### src/rtl/exe_wb_mc.sv
// exe_wb_mc: multi-cycle execute/writeback stage.
// Accepts one executed instruction per handshake and emits its side effects as
// one-cycle registered strobes: GPR write + scoreboard unlock, SP/IH/RA write,
// branch redirect + flush, and a blocking data-memory access with timeout.
// Optional feature: define EXE_WB_PENDING_EN to add pend_valid/pend_addr, which
// flag an in-flight load destination for the hazard unit.
// MEM_TIMEOUT must lie in 1 .. 2**TMO_W-1.

module exe_wb_mc #(
    parameter int unsigned DATA_W      = 16,
    parameter int unsigned RA_W        = 3,
    parameter int unsigned TMO_W       = 4,
    parameter int unsigned MEM_TIMEOUT = 15
) (
    input  logic              clk,
    input  logic              rst,
    input  logic              in_valid,
    output logic              in_ready,
    input  logic [DATA_W-1:0] alu_res,
    input  logic              alu_flag,
    input  logic              is_branch,
    input  logic              reg_wr,
    input  logic [RA_W-1:0]   reg_addr,
    input  logic [2:0]        spec_wr,
    input  logic              mem_rd,
    input  logic              mem_wr,
    input  logic [DATA_W-1:0] store_data,
    output logic              mem_req,
    output logic              mem_we,
    output logic [DATA_W-1:0] mem_addr,
    output logic [DATA_W-1:0] mem_wdata,
    input  logic              mem_ack,
    input  logic [DATA_W-1:0] mem_rdata,
    output logic              mem_err,
    output logic              pc_switch_ctrl,
    output logic [DATA_W-1:0] new_pc,
    output logic              clear_flow,
    output logic              unlock_reg,
    output logic [RA_W-1:0]   unlock_reg_addr,
    output logic              write_reg_ctrl,
    output logic [RA_W-1:0]   write_reg_addr,
    output logic [DATA_W-1:0] write_reg_data,
    output logic              wrsp,
    output logic              wrih,
    output logic              wrra,
    output logic [DATA_W-1:0] sp_reg_data
`ifdef EXE_WB_PENDING_EN
    ,
    output logic              pend_valid,
    output logic [RA_W-1:0]   pend_addr
`endif
);

    typedef enum logic [0:0] {StIdle, StMem} state_e;

    localparam logic [TMO_W-1:0] TmoLimit = TMO_W'(MEM_TIMEOUT);

    state_e            state_q;
    logic [TMO_W-1:0]  cnt_q;
    logic [TMO_W-1:0]  cnt_d;
    logic              lat_ld_q;
    logic              lat_reg_wr_q;
    logic [RA_W-1:0]   lat_addr_q;
    logic              accept;
    logic              is_mem;

    assign accept = in_valid & in_ready;
    assign is_mem = mem_rd | mem_wr;

    // Saturating wait counter; reaching TmoLimit without an ack means timeout.
    always_comb begin
        cnt_d = cnt_q;
        if (cnt_q != TmoLimit) begin
            cnt_d = cnt_q + TMO_W'(1);
        end
    end

    // Single FSM: state, latched instruction and all registered outputs.
    always_ff @(posedge clk) begin
        if (rst) begin
            state_q         <= StIdle;
            cnt_q           <= '0;
            lat_ld_q        <= 1'b0;
            lat_reg_wr_q    <= 1'b0;
            lat_addr_q      <= '0;
            in_ready        <= 1'b0;
            mem_req         <= 1'b0;
            mem_we          <= 1'b0;
            mem_addr        <= '0;
            mem_wdata       <= '0;
            mem_err         <= 1'b0;
            pc_switch_ctrl  <= 1'b0;
            new_pc          <= '0;
            clear_flow      <= 1'b0;
            unlock_reg      <= 1'b0;
            unlock_reg_addr <= '0;
            write_reg_ctrl  <= 1'b0;
            write_reg_addr  <= '0;
            write_reg_data  <= '0;
            wrsp            <= 1'b0;
            wrih            <= 1'b0;
            wrra            <= 1'b0;
            sp_reg_data     <= '0;
`ifdef EXE_WB_PENDING_EN
            pend_valid      <= 1'b0;
            pend_addr       <= '0;
`endif
        end else begin
            // Strobes default low so every event is a single-cycle pulse.
            mem_err        <= 1'b0;
            pc_switch_ctrl <= 1'b0;
            clear_flow     <= 1'b0;
            unlock_reg     <= 1'b0;
            write_reg_ctrl <= 1'b0;
            wrsp           <= 1'b0;
            wrih           <= 1'b0;
            wrra           <= 1'b0;

            case (state_q)
                StIdle: begin
                    in_ready <= 1'b1;
                    if (accept && is_mem) begin
                        // Branch and spec_wr fields of a memory op are ignored.
                        state_q      <= StMem;
                        in_ready     <= 1'b0;
                        mem_req      <= 1'b1;
                        mem_we       <= mem_wr & ~mem_rd;
                        mem_addr     <= alu_res;
                        mem_wdata    <= store_data;
                        cnt_q        <= '0;
                        lat_ld_q     <= mem_rd;
                        lat_reg_wr_q <= reg_wr;
                        lat_addr_q   <= reg_addr;
`ifdef EXE_WB_PENDING_EN
                        pend_valid   <= mem_rd & reg_wr;
                        pend_addr    <= reg_addr;
`endif
                    end else if (accept) begin
                        if (reg_wr) begin
                            write_reg_ctrl  <= 1'b1;
                            unlock_reg      <= 1'b1;
                            write_reg_addr  <= reg_addr;
                            unlock_reg_addr <= reg_addr;
                            write_reg_data  <= alu_res;
                        end
                        if (spec_wr != 3'b000) begin
                            wrsp        <= spec_wr[0];
                            wrih        <= spec_wr[1];
                            wrra        <= spec_wr[2];
                            sp_reg_data <= alu_res;
                        end
                        if (is_branch && alu_flag) begin
                            pc_switch_ctrl <= 1'b1;
                            clear_flow     <= 1'b1;
                            new_pc         <= alu_res;
                        end
                    end
                end

                StMem: begin
                    if (mem_ack) begin
                        // Ack beats a coincident timeout.
                        state_q  <= StIdle;
                        in_ready <= 1'b1;
                        mem_req  <= 1'b0;
`ifdef EXE_WB_PENDING_EN
                        pend_valid <= 1'b0;
`endif
                        if (lat_reg_wr_q) begin
                            write_reg_ctrl  <= 1'b1;
                            unlock_reg      <= 1'b1;
                            write_reg_addr  <= lat_addr_q;
                            unlock_reg_addr <= lat_addr_q;
                            // For a store the held address is the latched alu_res.
                            write_reg_data  <= lat_ld_q ? mem_rdata : mem_addr;
                        end
                    end else if (cnt_d == TmoLimit) begin
                        // Abort; still release the destination so the scoreboard drains.
                        state_q  <= StIdle;
                        in_ready <= 1'b1;
                        mem_req  <= 1'b0;
                        mem_err  <= 1'b1;
                        cnt_q    <= cnt_d;
`ifdef EXE_WB_PENDING_EN
                        pend_valid <= 1'b0;
`endif
                        if (lat_reg_wr_q) begin
                            unlock_reg      <= 1'b1;
                            unlock_reg_addr <= lat_addr_q;
                        end
                    end else begin
                        cnt_q <= cnt_d;
                    end
                end

                default: begin
                    state_q <= StIdle;
                end
            endcase
        end
    end

endmodule

### config.mk
export PLATFORM = ihp-sg13g2
export DESIGN_NAME = exe_wb_mc
export DESIGN_NICKNAME = d
export VERILOG_FILES = /design/src/rtl/exe_wb_mc.sv
export SDC_FILE = /design/constraint.sdc
export NUM_CORES = 1
export LEC_CHECK = 0
export BUFFER_PORTS_ARGS = -buffer_cell sg13g2_buf_2
export CAP_MARGIN = 10
export CORE_ASPECT_RATIO = 2
export CORE_MARGIN = 20
export CORE_UTILIZATION = 50
export DETAILED_ROUTE_END_ITERATION = 12
export PLACE_DENSITY_LB_ADDON = 0.12
export SETUP_SLACK_MARGIN = 0.05
export SYNTH_ARGS = -nofsm -noshare
export SYNTH_HDL_FRONTEND = slang
export SYNTH_SLANG_ARGS = --single-unit
### constraint.sdc
create_clock -name clk -period 2.4 [get_ports clk]
set_clock_uncertainty 0.05 [all_clocks]
set_input_delay 0.12 -clock clk [delete_from_list [all_inputs] [get_ports clk]]
set_output_delay 0.12 -clock clk [all_outputs]
set_load 0.05 [all_outputs]
==> impl_metrics.toml, run 1 <==
[clock_network]
clkTransAtPathRegs_ps = 30
htree_levels = 4
numCtsBuffers = 17
clk_path_buf_depth = 2
clock_latency_ps = 300
cts_setup_buffers = 0
root_buffer = "buf_8"
cts_tree = "built"
cts_sinks = 106

[logic_synthesis]
yosys-mux-area-fraction = 0.04321
synthCells = 531
ys_ff_latch = 106
synth.distinct_cells = 28
synthSimpleGateAreaFrac = 0.1972
syn_area_mm2 = 0.009237
synthXorXnorAreaFrac = 0
synth_comb_area_leader = "simple AND/OR/NAND/NOR gates"
ys_seq_area_frac = 0.5622
synth_warnings = 1
avgSynthCellArea_um2 = 17.40
synth_compound_area_frac = 0.1461

[floorplanning]
initial_core_util = 0.5117
tap_cells = 0
fp.dieArea_mm2 = 0.03161
io_pins = 160
die_h_um = 232.2
core.rowCount = 50
core_mm2 = 0.01805
die_x_um = 136.1

[finish]
nets = 925
syn2layout_area_growth_pct = 39.11
layout-drive-gt1-share = 0.2529
diodes = 0

[routing]
wl_per_cell_um = 25.35
wl_mm = 21.96
metal3WireLength_mm = 9.222
metal2_length_mm = 12.06
drtIter0Drc = 243
firstDrtPassIters = 5
wl_metal4_um = 669
via_per_inst = 5.282
via_count = 4574
ant_nets = 0
remaining_drc_errors = 0

[placed_design]
place_ws_ps = 683.7
io_buffers = 159
gp_congestion = 0.5709
dp_hpwl_mm = 17.53

[setup_path]
path_max_fanout = 8
worstSetupPathType = "flip-flop to flip-flop"
end_kind = "flip-flop"
crit_path_start_kind = "flip-flop"
critPathArrivalTime_ps = 1860
required_ps = 2520
ff2ff_setup_slack_ps = 660

[global_route]
antenna_found_initial = 0
grt_first_pass_wirelength_mm = 33.74
metal3_usage = 0.1413
gr-total-overflow = 0
grt_start_max_net_pins = 17
grt_pass1_vias = 4733
grt_busiest_layer = "Metal2"
metal4_usage = 0.002021
grt_usage = 0.09741
metal2_usage = 0.2577

[timing]
drv_fanout = 1
slew-limit-headroom = 0.8337
maxSlewViolCount = 0
tightest_slew_ps = 416.9
setup_tns_ps = 0
finalCriticalPeriod_ps = 1741
setup_violations = 0
fin_ws_ps = 659.1
hold_viol_final = 0
fmax_ghz = 0.5744
rsz0062_at_grt = "no"
period_share = 0.7254

[power]
p_leak_uw = 0.4127
p_per_area_mw_per_mm2 = 336.4
ir_worst_vdd_mv = 3.045

[worst_hold_path]
hold_path_class = "input port to flip-flop"

[outcome]
violations = "fanout limit"
status = "finished, violations left"

[run]
max_cap_viol_count = 0
-- kinds of logic (layout without fill, tap and decap cells) --
logic type | Yosys count | after routing
compound gates | 134 | 134
simple gates | 216 | 216
buf+inv | 52 | 282
flops | 106 | 106
other cells | 1 | 106
mux | 22 | 22
-- routing by layer --
metal / vias to the layer above / share of wire
Metal1: 2408 / -
Metal2: 2053 / 0.55
Metal3: 111 / 0.42
Metal4: 2 / 0.030
Metal5: - / 0.000091
-- power by group --
part	internal [µW]	switching, µW
logic	132	214
registers	2450	19.3
clock network	1000	504
total	3590	737
-- layout make-up --
class	count	area, µm²
sequential	106	5193
clock buffer	17	749.3
multi-input combinational	372	3571
fill	843	5204
tie	106	769.3
inverter	7	38.10
clock inverter	6	32.66
timing repair buffer	252	2497
-- through the flow --
stage          total power [µW]  cells    util  hold WS (ps)  cell area (µm²)
3_3_place_gp               2785    802  0.6314         230.9            11400
2_1_floorplan              2677    636       -         156.5             9999
5_1_grt                    4441    866  0.7118         7.355            12850
4_1_cts                    4342    866  0.7118         3.438            12850
6_report                   4323    866  0.7118         7.596            12850
3_5_place_dp               2790    802  0.6314         234.4            11400
-- synth_stat cells, drive strengths merged --
| cell type | count | share of area |
|---|---|---|
| or4 | 2 | 0.0031 |
| a221oi | 3 | 0.0047 |
| nor3 | 3 | 0.0029 |
| and4 | 2 | 0.0031 |
| nor2 | 4 | 0.0031 |
| nand3 | 7 | 0.0069 |
| o21ai | 21 | 0.021 |
| buf | 45 | 0.046 |
| nand2 | 142 | 0.12 |
| dfrbpq | 106 | 0.56 |
| a21o | 1 | 0.0014 |
| a22oi | 3 | 0.0035 |
| or2 | 2 | 0.0020 |
| and3 | 1 | 0.0014 |
| mux2 | 22 | 0.043 |
| tiehi | 1 | 0.00079 |
| inv | 7 | 0.0041 |
| and2 | 5 | 0.0049 |
| a21oi | 106 | 0.12 |
| nand3b | 1 | 0.0014 |
| nor4 | 2 | 0.0047 |
| nor2b | 40 | 0.039 |
| nand2b | 5 | 0.0049 |
-- cells in the final DEF (no fill, tap or decap), drive strengths merged --
cell type / instances
and3: 1
nand3: 7
or2: 2
tiehi: 106
a221oi: 3
o21ai: 21
a21oi: 106
nor2b: 40
a22oi: 3
nor2: 4
and2: 5
or4: 2
a21o: 1
dlygate4sd3: 41
nor4: 2
nand2b: 5
inv: 13
nand2: 142
buf: 228
nand3b: 1
and4: 2
mux2: 22
nor3: 3
dfrbpq: 106
-- worst max-delay path, stage by stage (launching register included) --
cell and delay (ps):
dfrbpq_1 230, nand3b_1 200, buf_1 180, nor4_2 320, buf_1 190, buf_1 270
nand2_2 110, a21oi_2 60
-- timing repair --
action,4_1_cts,5_1_grt
endpoints found under the hold margin,68,0
hold buffers,41,0
gates resized for setup,0,0
-- path summary, 6_finish.rpt --
path,cells past startpoint,startpoint,endpoint
max,7,state_q,sp_reg_data[10]
min,3,alu_res[13],new_pc[13]
max reg2reg,7,state_q,sp_reg_data[10]
min reg2reg,2,mem_wdata[13],mem_wdata[13]
No activity file was read; power rests on OpenSTA's default activity.
==> run 2: changes to the inputs <==
- CORE_UTILIZATION: 50 -> 48
- clock period: 2.4 -> 1.4 ns (I/O delays scaled with it)
==> impl_metrics.toml, run 2 (synthesis gave the netlist of run 1 again) <==
[finish]
final_common_cell = "buf_2"
nets = 944
layout.cells.non_filler = 885
layout-drive-gt1-share = 0.2689
diodes = 0
syn2layout_area_growth_pct = 41.86
final_cell_mix = "169 x buf_2, 122 x nand2_1, 106 x dfrbpq_1, 106 x tiehi, 86 x a21oi_1"

[setup_path]
ff2ff_setup_slack_ps = 100
critPathArrivalTime_ps = 1430
path_max_fanout = 7
critPathLaunch = "state_q"
crit_path_start_kind = "flip-flop"
crit_path_end = "write_reg_addr[2]"
rr_worst_depth = 7
rr_startpoint = "state_q"
worstSetupPathType = "flip-flop to flip-flop"
end_kind = "flip-flop"
regToRegEndpoint = "write_reg_addr[2]"
required_ps = 1530

[floorplanning]
io_pins = 160
die_x_um = 138.1
initial_core_util = 0.4893
fp.dieArea_mm2 = 0.03261
die_h_um = 236.2
core_mm2 = 0.01888
core.rowCount = 51
tap_cells = 0

[timing]
rsz0062_at_grt = "yes"
maxSlewViolCount = 0
period_share = 0.9302
tightest_slew_ps = 276.3
setup_violations = 0
hold_viol_final = 0
drv_fanout = 1
fmax_ghz = 0.7679
setup_tns_ps = 0
finalCriticalPeriod_ps = 1302
fin_ws_ps = 97.79
slew-limit-headroom = 0.8898

[routing]
via_per_inst = 5.182
via_count = 4586
drtIter0Drc = 258
firstDrtPassIters = 4
ant_nets = 0
wl_mm = 22.87
remaining_drc_errors = 0
wl_per_cell_um = 25.84

[placed_design]
io_buffers = 159
dp_hpwl_mm = 18.39
place_ws_ps = 28.52
gp_congestion = 0.5859
post-place-cells = 816

[power]
power_uw = 7437
ir_worst_vdd_mv = 5.080
p_per_area_mw_per_mm2 = 567.6
p_leak_uw = 0.4488

[worst_hold_path]
hold_path_class = "input port to flip-flop"

[clock_network]
cts_sinks = 106
root_buffer = "buf_8"
htree_levels = 4
cts_tree = "built"
numCtsBuffers = 17
clk_path_buf_depth = 2
clkTransAtPathRegs_ps = 30
clock_latency_ps = 300

[outcome]
status = "finished, violations left"
violations = "fanout limit"

[global_route]
grt_pass1_vias = 4778
antenna_found_initial = 0
gr-total-overflow = 0
grt_first_pass_wirelength_mm = 34.93
grt_start_max_net_pins = 17
grt_usage = 0.09831

[run]
max_cap_viol_count = 0
-- run 2: cell types whose count changed in the layout (fill, tap and decap cells not counted) --
| cell | change |
|---|---|
| buf_2 | +10 |
| buf_4 | +5 |
| buf_8 | +2 |
| dlygate4sd3_1 | +2 |
| nor2b_1 | -1 |
| nor2b_2 | +1 |
| nor3_1 | -1 |
| nor3_2 | +1 |
-- run 2: final cells by class --
class                           instances  area, µm²
Fill cell                             907       5773
Sequential cell                       106       5193
Multi-Input combinational cell        372       3582
Timing Repair Buffer                  271       2740
Tie cell                              106      769.3
Clock buffer                           17      749.3
Inverter                                7      38.10
Clock inverter                          6      32.66
-- run 2: timing repair --
action	4_1_cts	5_1_grt
gates cloned	0	0
hold buffers	43	0
setup buffers	1	2
setup endpoints to repair	26	53
hold endpoints to repair	74	0
pin swaps	1	0
resized for setup	3	11
-- run 2: metal layers --
layer	routed length [µm]	global-route usage	vias up
Metal5	0	0	-
Metal4	852	0.006228	0
Metal3	9157	0.1360	99
Metal2	12860	0.2704	2038
Metal1	-	-	2449
-- run 2: worst max-delay path, cell delays in order, from the launching register on --
cell	delay, ps
dfrbpq_1	230
nand3b_1	120
buf_1	100
nor2b_2	40
a22oi_1	140
buf_4	170
buf_2	150
mux2_1	190
-- run 2: how the worst min path moves through the flow --
stage                  startpoint                  to  slack [ps]  cells past startpoint
global route         mem_rdata[6]   write_reg_data[6]          40                      4
detailed placement     spec_wr[2]                wrra         180                      2
floorplan              spec_wr[1]                wrih         110                      1
finish              mem_rdata[11]  write_reg_data[11]          50                      4
global placement       spec_wr[0]                wrsp         180                      2
CTS                  mem_rdata[0]   write_reg_data[0]          30                      4
-- run 2: power breakdown --
group / switching (µW) / internal, µW
clock: 865 / 1720
combinational: 375 / 246
sequential: 31.5 / 4200
-- run 2: per-stage QoR --
step / util / hold WS [ps] / area [µm²]
final: 0.6942 / 48.29 / 13100
after global routing: 0.6942 / 35.65 / 13100
after CTS: 0.6911 / 30.69 / 13050
after detailed placement: 0.6117 / 178.9 / 11550
after global placement: 0.6117 / 181.1 / 11550
after floorplan: - / 106.5 / 9999
